<file path="config.mk">
export PLATFORM = asap7
export DESIGN_NAME = multi_edge_pulse
export DESIGN_NICKNAME = d
export VERILOG_FILES = /design/src/rtl/multi_edge_pulse.sv
export SDC_FILE = /design/constraint.sdc
export NUM_CORES = 1
export LEC_CHECK = 0
export BUFFER_PORTS_ARGS = -buffer_cell BUFx2_ASAP7_75t_R
export CAP_MARGIN = 5
export CORE_MARGIN = 1.5
export CORE_UTILIZATION = 52
export CORNER = BC
export DETAILED_ROUTE_END_ITERATION = 8
export GPL_TIMING_DRIVEN = 1
export MAX_ROUTING_LAYER = M5
export PLACE_DENSITY = 0.77
export SLEW_MARGIN = 40
export SYNTH_ARGS = -nofsm -noshare
export SYNTH_HDL_FRONTEND = slang
export SYNTH_SLANG_ARGS = --single-unit
</file>
<file path="constraint.sdc">
# times in ps, capacitances in fF
create_clock -name i_clk -period 118 [get_ports i_clk]
set_input_delay 5.9 -clock i_clk [delete_from_list [all_inputs] [get_ports i_clk]]
set_output_delay 5.9 -clock i_clk [all_outputs]
set_load 0.5 [all_outputs]
</file>
<file path="src/rtl/multi_edge_pulse.sv">
// multi_edge_pulse: per-channel synchroniser, selectable edge detector and
// retriggerable pulse stretcher with sticky overlap flags.
module multi_edge_pulse #(
  parameter int unsigned N_CH        = 4,
  parameter int unsigned SYNC_STAGES = 2,
  parameter int unsigned PULSE_W     = 1,
  parameter int unsigned CNT_W       = $clog2(PULSE_W + 1)
) (
  input  logic            i_clk,
  input  logic            i_rst,
  input  logic [N_CH-1:0] i_data,
  input  logic [1:0]      i_mode,
  input  logic            i_clr,
  output logic [N_CH-1:0] o_pulse,
  output logic [N_CH-1:0] o_ovl,
  output logic            o_any
);

  typedef enum logic [1:0] {
    ModeRise = 2'b00,
    ModeFall = 2'b01,
    ModeBoth = 2'b10,
    ModeOff  = 2'b11
  } mode_e;

  // Counter state is implied by the count itself: zero means idle.
  typedef enum logic {
    StIdle,
    StActive
  } cnt_st_e;

  localparam logic [CNT_W-1:0] CntLoad = CNT_W'(PULSE_W);

  logic [N_CH-1:0]  sync_q [SYNC_STAGES];
  logic [N_CH-1:0]  sync_d [SYNC_STAGES];
  logic [N_CH-1:0]  prev_q, prev_d;
  logic [CNT_W-1:0] cnt_q  [N_CH];
  logic [CNT_W-1:0] cnt_d  [N_CH];
  logic [N_CH-1:0]  pulse_q, pulse_d;
  logic [N_CH-1:0]  ovl_q, ovl_d;
  logic             any_q, any_d;

  logic [N_CH-1:0]  sync_s;
  logic [N_CH-1:0]  rise, fall, edge_q;

  // Synchroniser shift and history capture.
  always_comb begin
    sync_d[0] = i_data;
    for (int i = 1; i < int'(SYNC_STAGES); i++) begin
      sync_d[i] = sync_q[i-1];
    end
    sync_s = sync_q[SYNC_STAGES-1];
    prev_d = sync_s;
  end

  // Edge qualification; the mode applies to the edge evaluated this cycle.
  always_comb begin
    rise   = sync_s & ~prev_q;
    fall   = ~sync_s & prev_q;
    edge_q = '0;
    unique case (mode_e'(i_mode))
      ModeRise: edge_q = rise;
      ModeFall: edge_q = fall;
      ModeBoth: edge_q = rise | fall;
      ModeOff:  edge_q = '0;
    endcase
  end

  // Per-channel counter FSM, overlap flag and pulse next-state.
  always_comb begin
    cnt_st_e st;
    st      = StIdle;
    pulse_d = '0;
    ovl_d   = ovl_q;
    for (int ch = 0; ch < int'(N_CH); ch++) begin
      cnt_d[ch] = cnt_q[ch];
      st = (cnt_q[ch] == '0) ? StIdle : StActive;
      if (i_clr) ovl_d[ch] = 1'b0;
      unique case (st)
        StIdle: begin
          if (edge_q[ch]) cnt_d[ch] = CntLoad;
        end
        StActive: begin
          if (edge_q[ch]) begin
            // Retrigger: extend the pulse; a set beats a same-cycle clear.
            cnt_d[ch] = CntLoad;
            ovl_d[ch] = 1'b1;
          end else begin
            cnt_d[ch] = cnt_q[ch] - 1'b1;
          end
        end
      endcase
      pulse_d[ch] = (cnt_d[ch] != '0);
    end
    any_d = |pulse_d;
  end

  // State registers, all cleared asynchronously.
  always_ff @(posedge i_clk or posedge i_rst) begin
    if (i_rst) begin
      for (int i = 0; i < int'(SYNC_STAGES); i++) sync_q[i] <= '0;
      for (int ch = 0; ch < int'(N_CH); ch++) cnt_q[ch] <= '0;
      prev_q  <= '0;
      pulse_q <= '0;
      ovl_q   <= '0;
      any_q   <= 1'b0;
    end else begin
      for (int i = 0; i < int'(SYNC_STAGES); i++) sync_q[i] <= sync_d[i];
      for (int ch = 0; ch < int'(N_CH); ch++) cnt_q[ch] <= cnt_d[ch];
      prev_q  <= prev_d;
      pulse_q <= pulse_d;
      ovl_q   <= ovl_d;
      any_q   <= any_d;
    end
  end

  assign o_pulse = pulse_q;
  assign o_ovl   = ovl_q;
  assign o_any   = any_q;

endmodule

</file>
; ---- Word level (Yosys, flattened, before mapping)
; Index checks and enable logic that the tools add are counted.
[word_totals]
reg_bits = 25
in_bits = 9
out_inout_bits = 9
word_cells = 65
[classes]
n_addsub = 4
eq_ne = 3
mux = 37
bitwise = 9
reduce_logical = 2
[ops]
columns = op, n
row1 = two-way mux 1 bit, 32
row2 = case mux 4 bit (4 select lines), 1
row3 = AND 4 bit, 2
row4 = inverter 4 bit, 2
row5 = case mux 1 bit (2 select lines), 4
row6 = == test 2 bit (second input constant), 2
row7 = inverter 1 bit, 4
row8 = bitwise OR 4 bit, 1
row9 = OR reduction 4 bit, 1
row10 = subtractor 1 bit (second input constant), 4
row11 = == test 2 x 1 -> 1 bit (second input constant), 1
row12 = zero test 2 bit, 1

; ---- Logic depth before layout (Yosys ltp)
; Gate-level depths: netlist of the first run.
[logic_depth]
depth_word = 8
depth_mapped = 4
mapped_depth_nobuf = 4

; ---- Worst setup path after synthesis of the first run
; No wires, ideal clock.
[synth_path]
path_kind = register to register
startpoint = register sync_q (netlist bit prev_d[3])
endpoint = register any_q, in the netlist o_any
setup_time_ps = 6.0
arrival_time_ps = 102.8
required_ps = 112.0
path_slack_ps = 9.2
stages_incl_launch_ff = 4
n_path_buf = 0
synth_period_minus_slack_ps = 108.8
cell_sequence = DFFASRHQNx1 AND3x1 AO21x2 OR4x1
[synth_lines]
columns = item, line_no
row1 = from (decl), 34  ; logic [N_CH-1:0] sync_q [SYNC_STAGES];
row2 = to (signal assigned), 113  ; any_q <= any_d;
row3 = to (decl), 41  ; logic any_q, any_d;

==> metrics.csv, run 1 <==
stage;metric;value;unit
grt;grt_pass1_wl;299;um
floorplanning;die-area;57.49;um2
timing;fin_tns_setup;0;ps
synthesis;synthCells;63;
synthesis;yosysTopAreaCellShare;0.7290;
clocking;ctsResizeCount;0;
timing;finalHoldViolCount;0;
floorplanning;die_w;7.582;um
timing;worst_pin_slew;48.43;ps
placement;place_area;14.14;um2
timing;whs;3.678;ps
setup_path;rrSetupSlack;3;ps
synthesis;ys_seq_area_frac;0.7290;
grt;grt_pass1_vias;698;
clocking;clk_root_buffer_cell;BUFx2;
timing;fmax;8678;MHz
synthesis;yosys_warnings;1;
grt;grt_max_degree;22;
min_path;min-delay-path-class;input pin to flop;
drt;drc;0;
synthesis;ys.flop_type;DFFASRHQNx1;
clocking;clk_latency;34;ps
timing;rsz0062_at_grt;no;
synthesis;synth.most_common_cell;INVx1;
setup_path;crit_end;o_any;
drt;vias;694;
timing;period_needed;115.2;ps
pwr;power_density;27140;nW/um2
synthesis;synth.cell_area;10.92;um2
drt;via_per_inst;4.536;
timing;fin_skew;2.507;ps
cells_and_area;drive_gt1_frac;0.3471;
setup_path;criticalPathCategory;flop to flop;
placement;port_buffers;17;
cells_and_area;finalInstanceArea;15.53;um2
setup_path;rr_startpoint;prev_d[0];
synthesis;synth_seq_cells;21;
min_path;min_path_cells;4;
pwr;p_leak;5.828;nW
grt;grt_overflow;0;
placement;gp_congestion;0.5016;
clocking;cts_tree;built;
floorplanning;start_util;0.5573;
floorplanning;die_y;7.582;um
setup_path;worst_ep_arrival_time;146;ps
setup_path;r2r_cells;3;
clocking;clk_pin_slew;24;ps
clocking;clkSinkCount;21;
clocking;clk_path_buf_depth;2;
cells_and_area;fill_cells;102;
synthesis;synthTopCellsByCount;23 x INVx1, 21 x DFFASRHQNx1, 4 x AO22x1;
timing;finalSetupViolCount;0;
cells_and_area;antennaDiodeCount;0;
clocking;htreeDepth;1;
drt;detail_route.iter0.violations;2;
timing;period_share;0.9766;
cells_and_area;final_net_count;131;
setup_path;end_kind;flop;
floorplanning;fp-row-count;16;
floorplanning;top_level_ports;18;
grt;grt_usage;0.05472;
flow_run;drv_cap;0;
outcome;status;finished clean;
setup_path;path_max_fanout;3;
setup_path;startpoint;prev_d[0];
synthesis;ys_async_sr_fraction;1.000;
setup_path;critPathRequiredTime;148;ps
floorplanning;coreArea;19.60;um2
synthesis;synthTopCellsByArea;DFFASRHQNx1 73%, INVx1 9.2%, AO22x1 4.8%;
synthesis;ys_types;12;
setup_path;reg2reg_to;o_any;
cells_and_area;area_growth;42.20;%
synthesis;syn_avg_cell_area;0.1733;um2
timing;drv_slew;0;
synthesis;yosys.area.top_type;DFFASRHQNx1;
pwr;irDropWorstVdd;9.611;mV
cells_and_area;seqCellArea;7.961;um2
drt;drtAntennaViolNets;0;
drt;wirelength;176;um
timing;slew_headroom;0.8487;
setup_path;start_kind;flop;
cells_and_area;multiInputGateArea;1.910;um2
drt;dr.pass1.iters;3;
placement;hpwl;129.2;um
clocking;cts_buffers;3;
drt;wl_per_cell;1.150;um
worst min path at each step:
stage          slack [ps]  startpoint    endpoint
6_report                4   i_mode[0]  o_pulse[2]
4_1_cts               0.5       i_rst   sync_d[0]
3_5_place_dp            7   i_data[0]   sync_d[0]
5_1_grt                 2   i_mode[0]  o_pulse[2]
3_3_place_gp            7   i_data[0]   sync_d[0]
2_1_floorplan          -4   i_data[0]   sync_d[0]
power breakdown:
group	internal (W)	switching, W	total (W)	leakage [nW]
clock network	0.0000454	0.0000766	0.000122	0.174
logic	0.0000367	0.0000361	0.0000728	3.25
registers	0.000219	0.00000741	0.000227	2.41
through the flow:
step,util,power [W],worst slack [ps],cells
3_5_place_dp,0.7217,0.0002951,6.332,134
6_report,0.7924,0.0004215,2.761,153
4_1_cts,0.7887,0.0004215,3.297,152
5_1_grt,0.7924,0.0004398,1.292,153
2_1_floorplan,-,0.0002701,9.200,83
3_3_place_gp,0.7217,0.0002935,7.839,134
flip-flops by register name, indices dropped and copies added (netlist names):
name and cells:
o_ovl 4, prev_d 4, prev_q 4, sync_d 4, o_pulse 3, cnt_q 1
o_any 1
layout make-up:
type	instances	area share
Sequential cell	21	0.5127
Timing Repair Buffer	34	0.1615
Multi-Input combinational cell	18	0.1230
Inverter	23	0.06479
Tap cell	32	0.06009
Tie cell	21	0.05915
Clock buffer	4	0.01878
what timing repair did:
| action | 4_1_cts | 5_1_grt |
|---|---|---|
| hold buffers | 14 | 1 |
| setup buffers | 0 | 0 |
| hold endpoints to repair | 29 | 5 |
per-layer routing:
| metal | part of all wire | vias up | track usage | wire length, um |
|---|---|---|---|---|
| M5 | 0.051 | 0 | 0.02533 | 9 |
| M2 | 0.34 | 374 | 0.07317 | 59 |
| M7 | 0 | - | - | 0 |
| M4 | 0.085 | 10 | 0.01851 | 15 |
| M1 | - | 277 | - | - |
| M3 | 0.52 | 33 | 0.08865 | 91 |
| M6 | 0 | 0 | - | 0 |
critical path, stage by stage, from the launching register on:
cell and delay [ps]:
DFFASRHQNx1 51, AND3x1 16, AO21x2 20, OR4x1 25
cells by family after synthesis:
| family | share of synthesized area |
|---|---|
| compound gates | 0.08678 |
| xor+xnor | 0.01469 |
| buf+inv | 0.09212 |
| flops | 0.7290 |
| other cells | 0.004005 |
| simple gates | 0.07343 |
cell usage in the layout, fill, tap and decap left out, drive strengths merged:
master and count:
DFFASRHQN 21, NOR2 3, AO21 3, NAND2 1, OR4 1, TIEHI 21, BUF 38, INV 23
OAI21 1, XOR2 1, AO22 4, AND3 3, OR3 1
(Power assumes the default switching activity.)
==> run 2: changes to the inputs <==
--- a/config.mk
+++ b/config.mk
@@ -5,12 +5,12 @@
 export SDC_FILE = /design/constraint.sdc
 export NUM_CORES = 1
 export LEC_CHECK = 0
-export BUFFER_PORTS_ARGS = -buffer_cell BUFx2_ASAP7_75t_R
 export CAP_MARGIN = 5
 export CORE_MARGIN = 1.5
-export CORE_UTILIZATION = 52
+export CORE_UTILIZATION = 59
 export CORNER = BC
 export DETAILED_ROUTE_END_ITERATION = 8
+export DONT_BUFFER_PORTS = 1
 export GPL_TIMING_DRIVEN = 1
 export MAX_ROUTING_LAYER = M5
 export PLACE_DENSITY = 0.77
==> metrics.csv, run 2 (same netlist as run 1, synthesis figures left out) <==
stage;metric;value;unit
outcome;status;finished clean;
min_path;min-delay-path-class;input pin to flop;
grt;grt_use_m3;0.1074;
setup_path;rrSetupSlack;2;ps
cells_and_area;area_growth;34.72;%
clocking;cts_tree;built;
timing;setup_slack;2.097;ps
timing;period_share;0.9822;
timing;period_needed;115.9;ps
floorplanning;fp-row-count;15;
setup_path;critPathRequiredTime;150;ps
grt;grt_use_m4;0.02109;
setup_path;end_kind;flop;
timing;worst_pin_slew;61.95;ps
grt;gr-max-usage-layer;M3;
drt;wirelength;177;um
setup_path;criticalPathCategory;flop to flop;
timing;finalHoldViolCount;0;
flow_run;drv_cap;0;
cells_and_area;post-route-util;0.8515;
drt;drtAntennaViolNets;0;
clocking;hold_buffers;24;
clocking;clk_latency;33;ps
cells_and_area;seqCellArea;7.961;um2
floorplanning;die_w;7.302;um
timing;fmax;8628;MHz
floorplanning;coreArea;17.28;um2
clocking;htreeDepth;1;
grt;grt_usage;0.05989;
timing;finalSetupViolCount;0;
clocking;clkSinkCount;21;
placement;pre_cts_ws;6.428;ps
grt;grt_pass1_wl;295;um
pwr;power_density;27960;nW/um2
cells_and_area;layout_commonest_cell;BUFx2;
floorplanning;die-area;53.32;um2
placement;port_buffers;0;
drt;drc;0;
clocking;clk_path_buf_depth;2;
floorplanning;die_y;7.302;um
grt;m2_usage;0.07456;
pwr;p_leak;5.277;nW
timing;drv_slew;0;
clocking;cts_buffers;3;
drt;dr.pass1.iters;2;
cells_and_area;final_cell_mix;28 x BUFx2, 23 x INVx1, 21 x DFFASRHQNx1, 21 x TIEHIx1, 4 x AO22x1;
grt;grt_overflow;0;
pwr;irDropWorstVdd;9.480;mV
cells_and_area;multiInputGateArea;1.910;um2
grt;grt_max_degree;22;
drt;vias;682;
setup_path;start_kind;flop;
cells_and_area;drive_gt1_frac;0.2883;
drt;detail_route.iter0.violations;19;
placement;hpwl;112.9;um
grt;grt_pass1_vias;687;
timing;fin_tns_setup;0;ps
drt;wl_per_cell;1.255;um
placement;gp_congestion;0.5110;
cells_and_area;fill_cells;72;
setup_path;path_max_fanout;3;
clocking;clk_root_buffer_cell;BUFx2;
floorplanning;start_util;0.6321;
clocking;cts_setup_buffers;0;
clocking;ctsResizeCount;0;
cells_and_area;final_net_count;121;
cells_and_area;antennaDiodeCount;0;
timing;rsz0062_at_grt;no;
timing;fin_skew;2.404;ps
clocking;clk_pin_slew;26;ps
floorplanning;top_level_ports;18;
timing;slew_headroom;0.8064;
setup_path;worst_ep_arrival_time;148;ps
drt;via_per_inst;4.837;
## run 2: layer usage
metal | up-vias | wire [um]
M4 | 11 | 22
M6 | 0 | 0
M1 | 257 | -
M5 | 0 | 10
M7 | - | 0
M2 | 366 | 47
M3 | 48 | 96
## run 2: final cells by class
type	instances	area share
multi-input combinational	18	0.1298
timing repair buffer	24	0.1189
tie	21	0.06244
clock buffer	4	0.01982
inverter	23	0.06838
tap	30	0.05946
sequential	21	0.5411
## run 2: report_power, final
part	total [W]	internal [W]	switching, W
clock network	0.000123	0.0000455	0.0000774
logic	0.0000619	0.0000280	0.0000339
registers	0.000227	0.000219	0.00000724
## run 2: critical path, cell delays in order, from the launching register on
cell	delay, ps
DFFASRHQNx1	52
AND3x1	16
AO21x2	20
OR4x1	26
## run 2: final timing paths
| check | to | depth (start not counted) | startpoint |
|---|---|---|---|
| setup / recovery | o_any | 3 | prev_d[3] |
| hold / removal | o_ovl[3] | 4 | i_clr |
| setup reg to reg | o_any | 3 | prev_d[3] |
| hold reg to reg | prev_d[1] | 1 | sync_d[1] |
| max in group asynchronous | o_any | 4 | i_rst |
| min in group asynchronous | prev_d[1] | 4 | i_rst |
## run 2: per-stage QoR
stage / power (W) / std cells / hold WS, ps / cell area [um2]
6_report: 0.0004113 / 141 / 1.229 / 14.71
5_1_grt: 0.0004218 / 141 / 1.920 / 14.71
4_1_cts: 0.0004100 / 141 / 1.303 / 14.71
3_5_place_dp: 0.0002750 / 113 / -4.004 / 12.67
3_3_place_gp: 0.0002743 / 113 / -4.015 / 12.67
2_1_floorplan: 0.0002701 / 83 / -4.072 / 11.80
==> run 3: changes to the inputs <==
--- a/config.mk
+++ b/config.mk
@@ -5,15 +5,16 @@
 export SDC_FILE = /design/constraint.sdc
 export NUM_CORES = 1
 export LEC_CHECK = 0
+export ABC_AREA = 1
 export CAP_MARGIN = 5
 export CORE_MARGIN = 1.5
-export CORE_UTILIZATION = 59
+export CORE_UTILIZATION = 25
 export CORNER = BC
 export DETAILED_ROUTE_END_ITERATION = 8
 export DONT_BUFFER_PORTS = 1
+export GPL_ROUTABILITY_DRIVEN = 0
 export GPL_TIMING_DRIVEN = 1
 export MAX_ROUTING_LAYER = M5
-export PLACE_DENSITY = 0.77
 export SLEW_MARGIN = 40
 export SYNTH_ARGS = -nofsm -noshare
 export SYNTH_HDL_FRONTEND = slang
==> metrics.csv, run 3 <==
stage;metric;value;unit
outcome;status;finished, violations left;
outcome;violations;negative hold slack, negative setup slack;
setup_path;slowest_stage;DFFASRHQNx1;
clocking;cts_setup_buffers;0;
setup_path;start_kind;flop;
grt;grt_pass1_wl;324;um
floorplanning;die_y;9.906;um
grt;grt_usage;0.03388;
clocking;hold_buffers;30;
cells_and_area;finalInstanceArea;16.84;um2
synthesis;synth_seq_cells;21;
drt;m3_length;92;um
setup_path;critPathRequiredTime;139;ps
synthesis;synth.cell_area;11.93;um2
drt;drtAntennaViolNets;0;
min_path;min_path_cells;2;
cells_and_area;final_cell_mix;33 x BUFx2, 21 x DFFASRHQNx1, 21 x TIEHIx1;
setup_path;reg2reg_to;o_any;
synthesis;ys_types;15;
placement;pre_cts_ws;-8.760;ps
floorplanning;top_level_ports;18;
timing;worst_pin_slew;80.64;ps
floorplanning;coreArea;46.29;um2
pwr;switchingPower;0.0001309;W
cells_and_area;drive_gt1_frac;0.3821;
pwr;p_clk_frac;0.283;
floorplanning;die_w;9.906;um
drt;wl_per_cell;1.110;um
synthesis;ys.flop_type;DFFASRHQNx1;
drt;via_per_inst;4.087;
clocking;clk_latency;34;ps
clocking;clk_pin_slew;25;ps
timing;drv_slew;0;
timing;period_needed;130.2;ps
floorplanning;die-area;98.13;um2
pwr;sequentialPowerShare;0.529;
synthesis;ys_seq_area_frac;0.6675;
flow_run;drv_cap;0;
cells_and_area;final_net_count;133;
placement;port_buffers;0;
synthesis;syn_avg_cell_area;0.1754;um2
drt;wirelength;192;um
synthesis;yosysTopAreaCellShare;0.6675;
drt;vias;707;
synthesis;yosys_warnings;1;
timing;rsz0062_at_grt;yes;
timing;setup_slack;-12.22;ps
synthesis;synth.most_common_cell;DFFASRHQNx1;
setup_path;path_max_fanout;3;
min_path;min-delay-path-class;input pin to flop;
timing;finalSetupViolCount;5;
cells_and_area;layout_commonest_cell;BUFx2;
drt;wl_m2;71;um
timing;period_share;1.104;
clocking;clk_path_buf_depth;2;
grt;grt_max_degree;14;
synthesis;synthCells;68;
setup_path;rrSetupSlack;-12;ps
setup_path;worst_ep_arrival_time;151;ps
pwr;p_leak;6.591;nW
grt;grt_overflow;0;
setup_path;end_kind;flop;
floorplanning;fp-row-count;25;
setup_path;criticalPathCategory;flop to flop;
timing;fin_skew;2.842;ps
setup_path;r2r_cells;4;
clocking;clkSinkCount;21;
cells_and_area;area_growth;41.20;%
timing;fmax;7679;MHz
synthesis;yosys.area.top_type;DFFASRHQNx1;
cells_and_area;antennaDiodeCount;0;
drt;dr.pass1.iters;2;
setup_path;rr_startpoint;prev_d[1];
synthesis;ys_async_sr_fraction;1.000;
pwr;irDropWorstVdd;5.654;mV
pwr;combPwrFrac;0.188;
placement;place_area;14.35;um2
clocking;cts_tree;built;
timing;whs;-23.54;ps
pwr;power_density;25740;nW/um2
drt;drc;0;
clocking;cts_buffers;3;
clocking;clk_root_buffer_cell;BUFx2;
placement;hpwl;138.9;um
pwr;p_int;0.0003025;W
timing;slew_headroom;0.7480;
setup_path;max_stage_delay;53;ps
synthesis;synthTopCellsByArea;DFFASRHQNx1 67%, INVx1 5.5%, NAND3x1 4.0%;
setup_path;worstPathCellList;XNOR2x2 -> AOI21x1 -> NOR2x2 -> NAND2x2;
pwr;p_sw_frac;0.3019;
drt;detail_route.iter0.violations;11;
clocking;htreeDepth;1;
min_path;hold_path_startpoint;i_mode[1];
timing;fin_tns_setup;-23.60;ps
timing;finalHoldViolCount;3;
drt;route.m4.wl;26;um
grt;grt_pass1_vias;730;
synthesis;synthTopCellsByCount;21 x DFFASRHQNx1, 15 x INVx1, 5 x INVx2, 5 x NOR2x1;
floorplanning;start_util;0.2576;
min_path;hold_end;o_pulse[1];
==> run 3: area by class of cell <==
class                           count  area, um2
Fill cell                         231      29.45
Sequential cell                    21      7.961
Multi-Input combinational cell     26      2.974
Timing Repair Buffer               31      2.289
Tap cell                           50      1.458
Inverter                           20     0.9477
Tie cell                           21     0.9185
Clock buffer                        4     0.2916
==> run 3: stage by stage <==
| stage | std cells | power, W | utilization |
|---|---|---|---|
| 3_3_place_gp | 139 | 0.0002903 | 0.3099 |
| 6_report | 173 | 0.0004334 | 0.3638 |
| 5_1_grt | 173 | 0.0004506 | 0.3638 |
| 3_5_place_dp | 139 | 0.0002920 | 0.3099 |
| 2_1_floorplan | 88 | 0.0002850 | - |
| 4_1_cts | 173 | 0.0004369 | 0.3635 |
==> run 3: layer usage <==
layer  GRT usage  up-vias  share of wire
M5      0.003830        0         0.0052
M1             -      282              -
M4       0.02219        3           0.14
M2       0.05176      395           0.37
M3       0.04991       27           0.48
M7             -        -              0
M6             -        0              0
==> run 3: worst max-delay path, delay by kind of cell (launching register included) <==
kind	cells	cell delay, ps
AO/OA/AOI/OAI	1	16
XOR/XNOR	1	29
flip-flops	1	53
AND/OR/NAND/NOR	2	19
==> run 3: power groups by stage <==
stage | logic, W | clock network, W | registers [W]
final | 0.0000817 | 0.000123 | 0.000229
after detailed placement | 0.0000564 | 0 | 0.000236
after global placement | 0.0000552 | 0 | 0.000235
after global routing | 0.0000870 | 0.000133 | 0.000230
after floorplan | 0.0000502 | 0 | 0.000235
after CTS | 0.0000820 | 0.000126 | 0.000229
==> run 3: worst max path at each step <==
| stage | slack [ps] | end | from |
|---|---|---|---|
| after floorplan | -9 | o_any | prev_d[1] |
| after global placement | -7 | o_any | prev_d[1] |
| after detailed placement | -9 | o_any | prev_d[1] |
| after CTS | -12 | o_any | prev_d[1] |
| after global routing | -16 | o_any | prev_d[1] |
| final | -12 | o_any | prev_d[1] |
==> run 3: what timing repair did <==
action	4_1_cts	5_1_grt
endpoints found under the setup margin	3	7
endpoints found under the hold margin	34	3
pin swaps	1	5
gates resized for setup	0	1
==> run 3: logic make-up after synthesis <==
| logic type | share of synthesized area |
|---|---|
| AOI/OAI and AO/OA | 0.07824 |
| xor gates and xnor gates | 0.02812 |
| buffers and inverters | 0.07946 |
| DFF | 0.6675 |
| other | 0.003667 |
| and+or+nand+nor | 0.1430 |
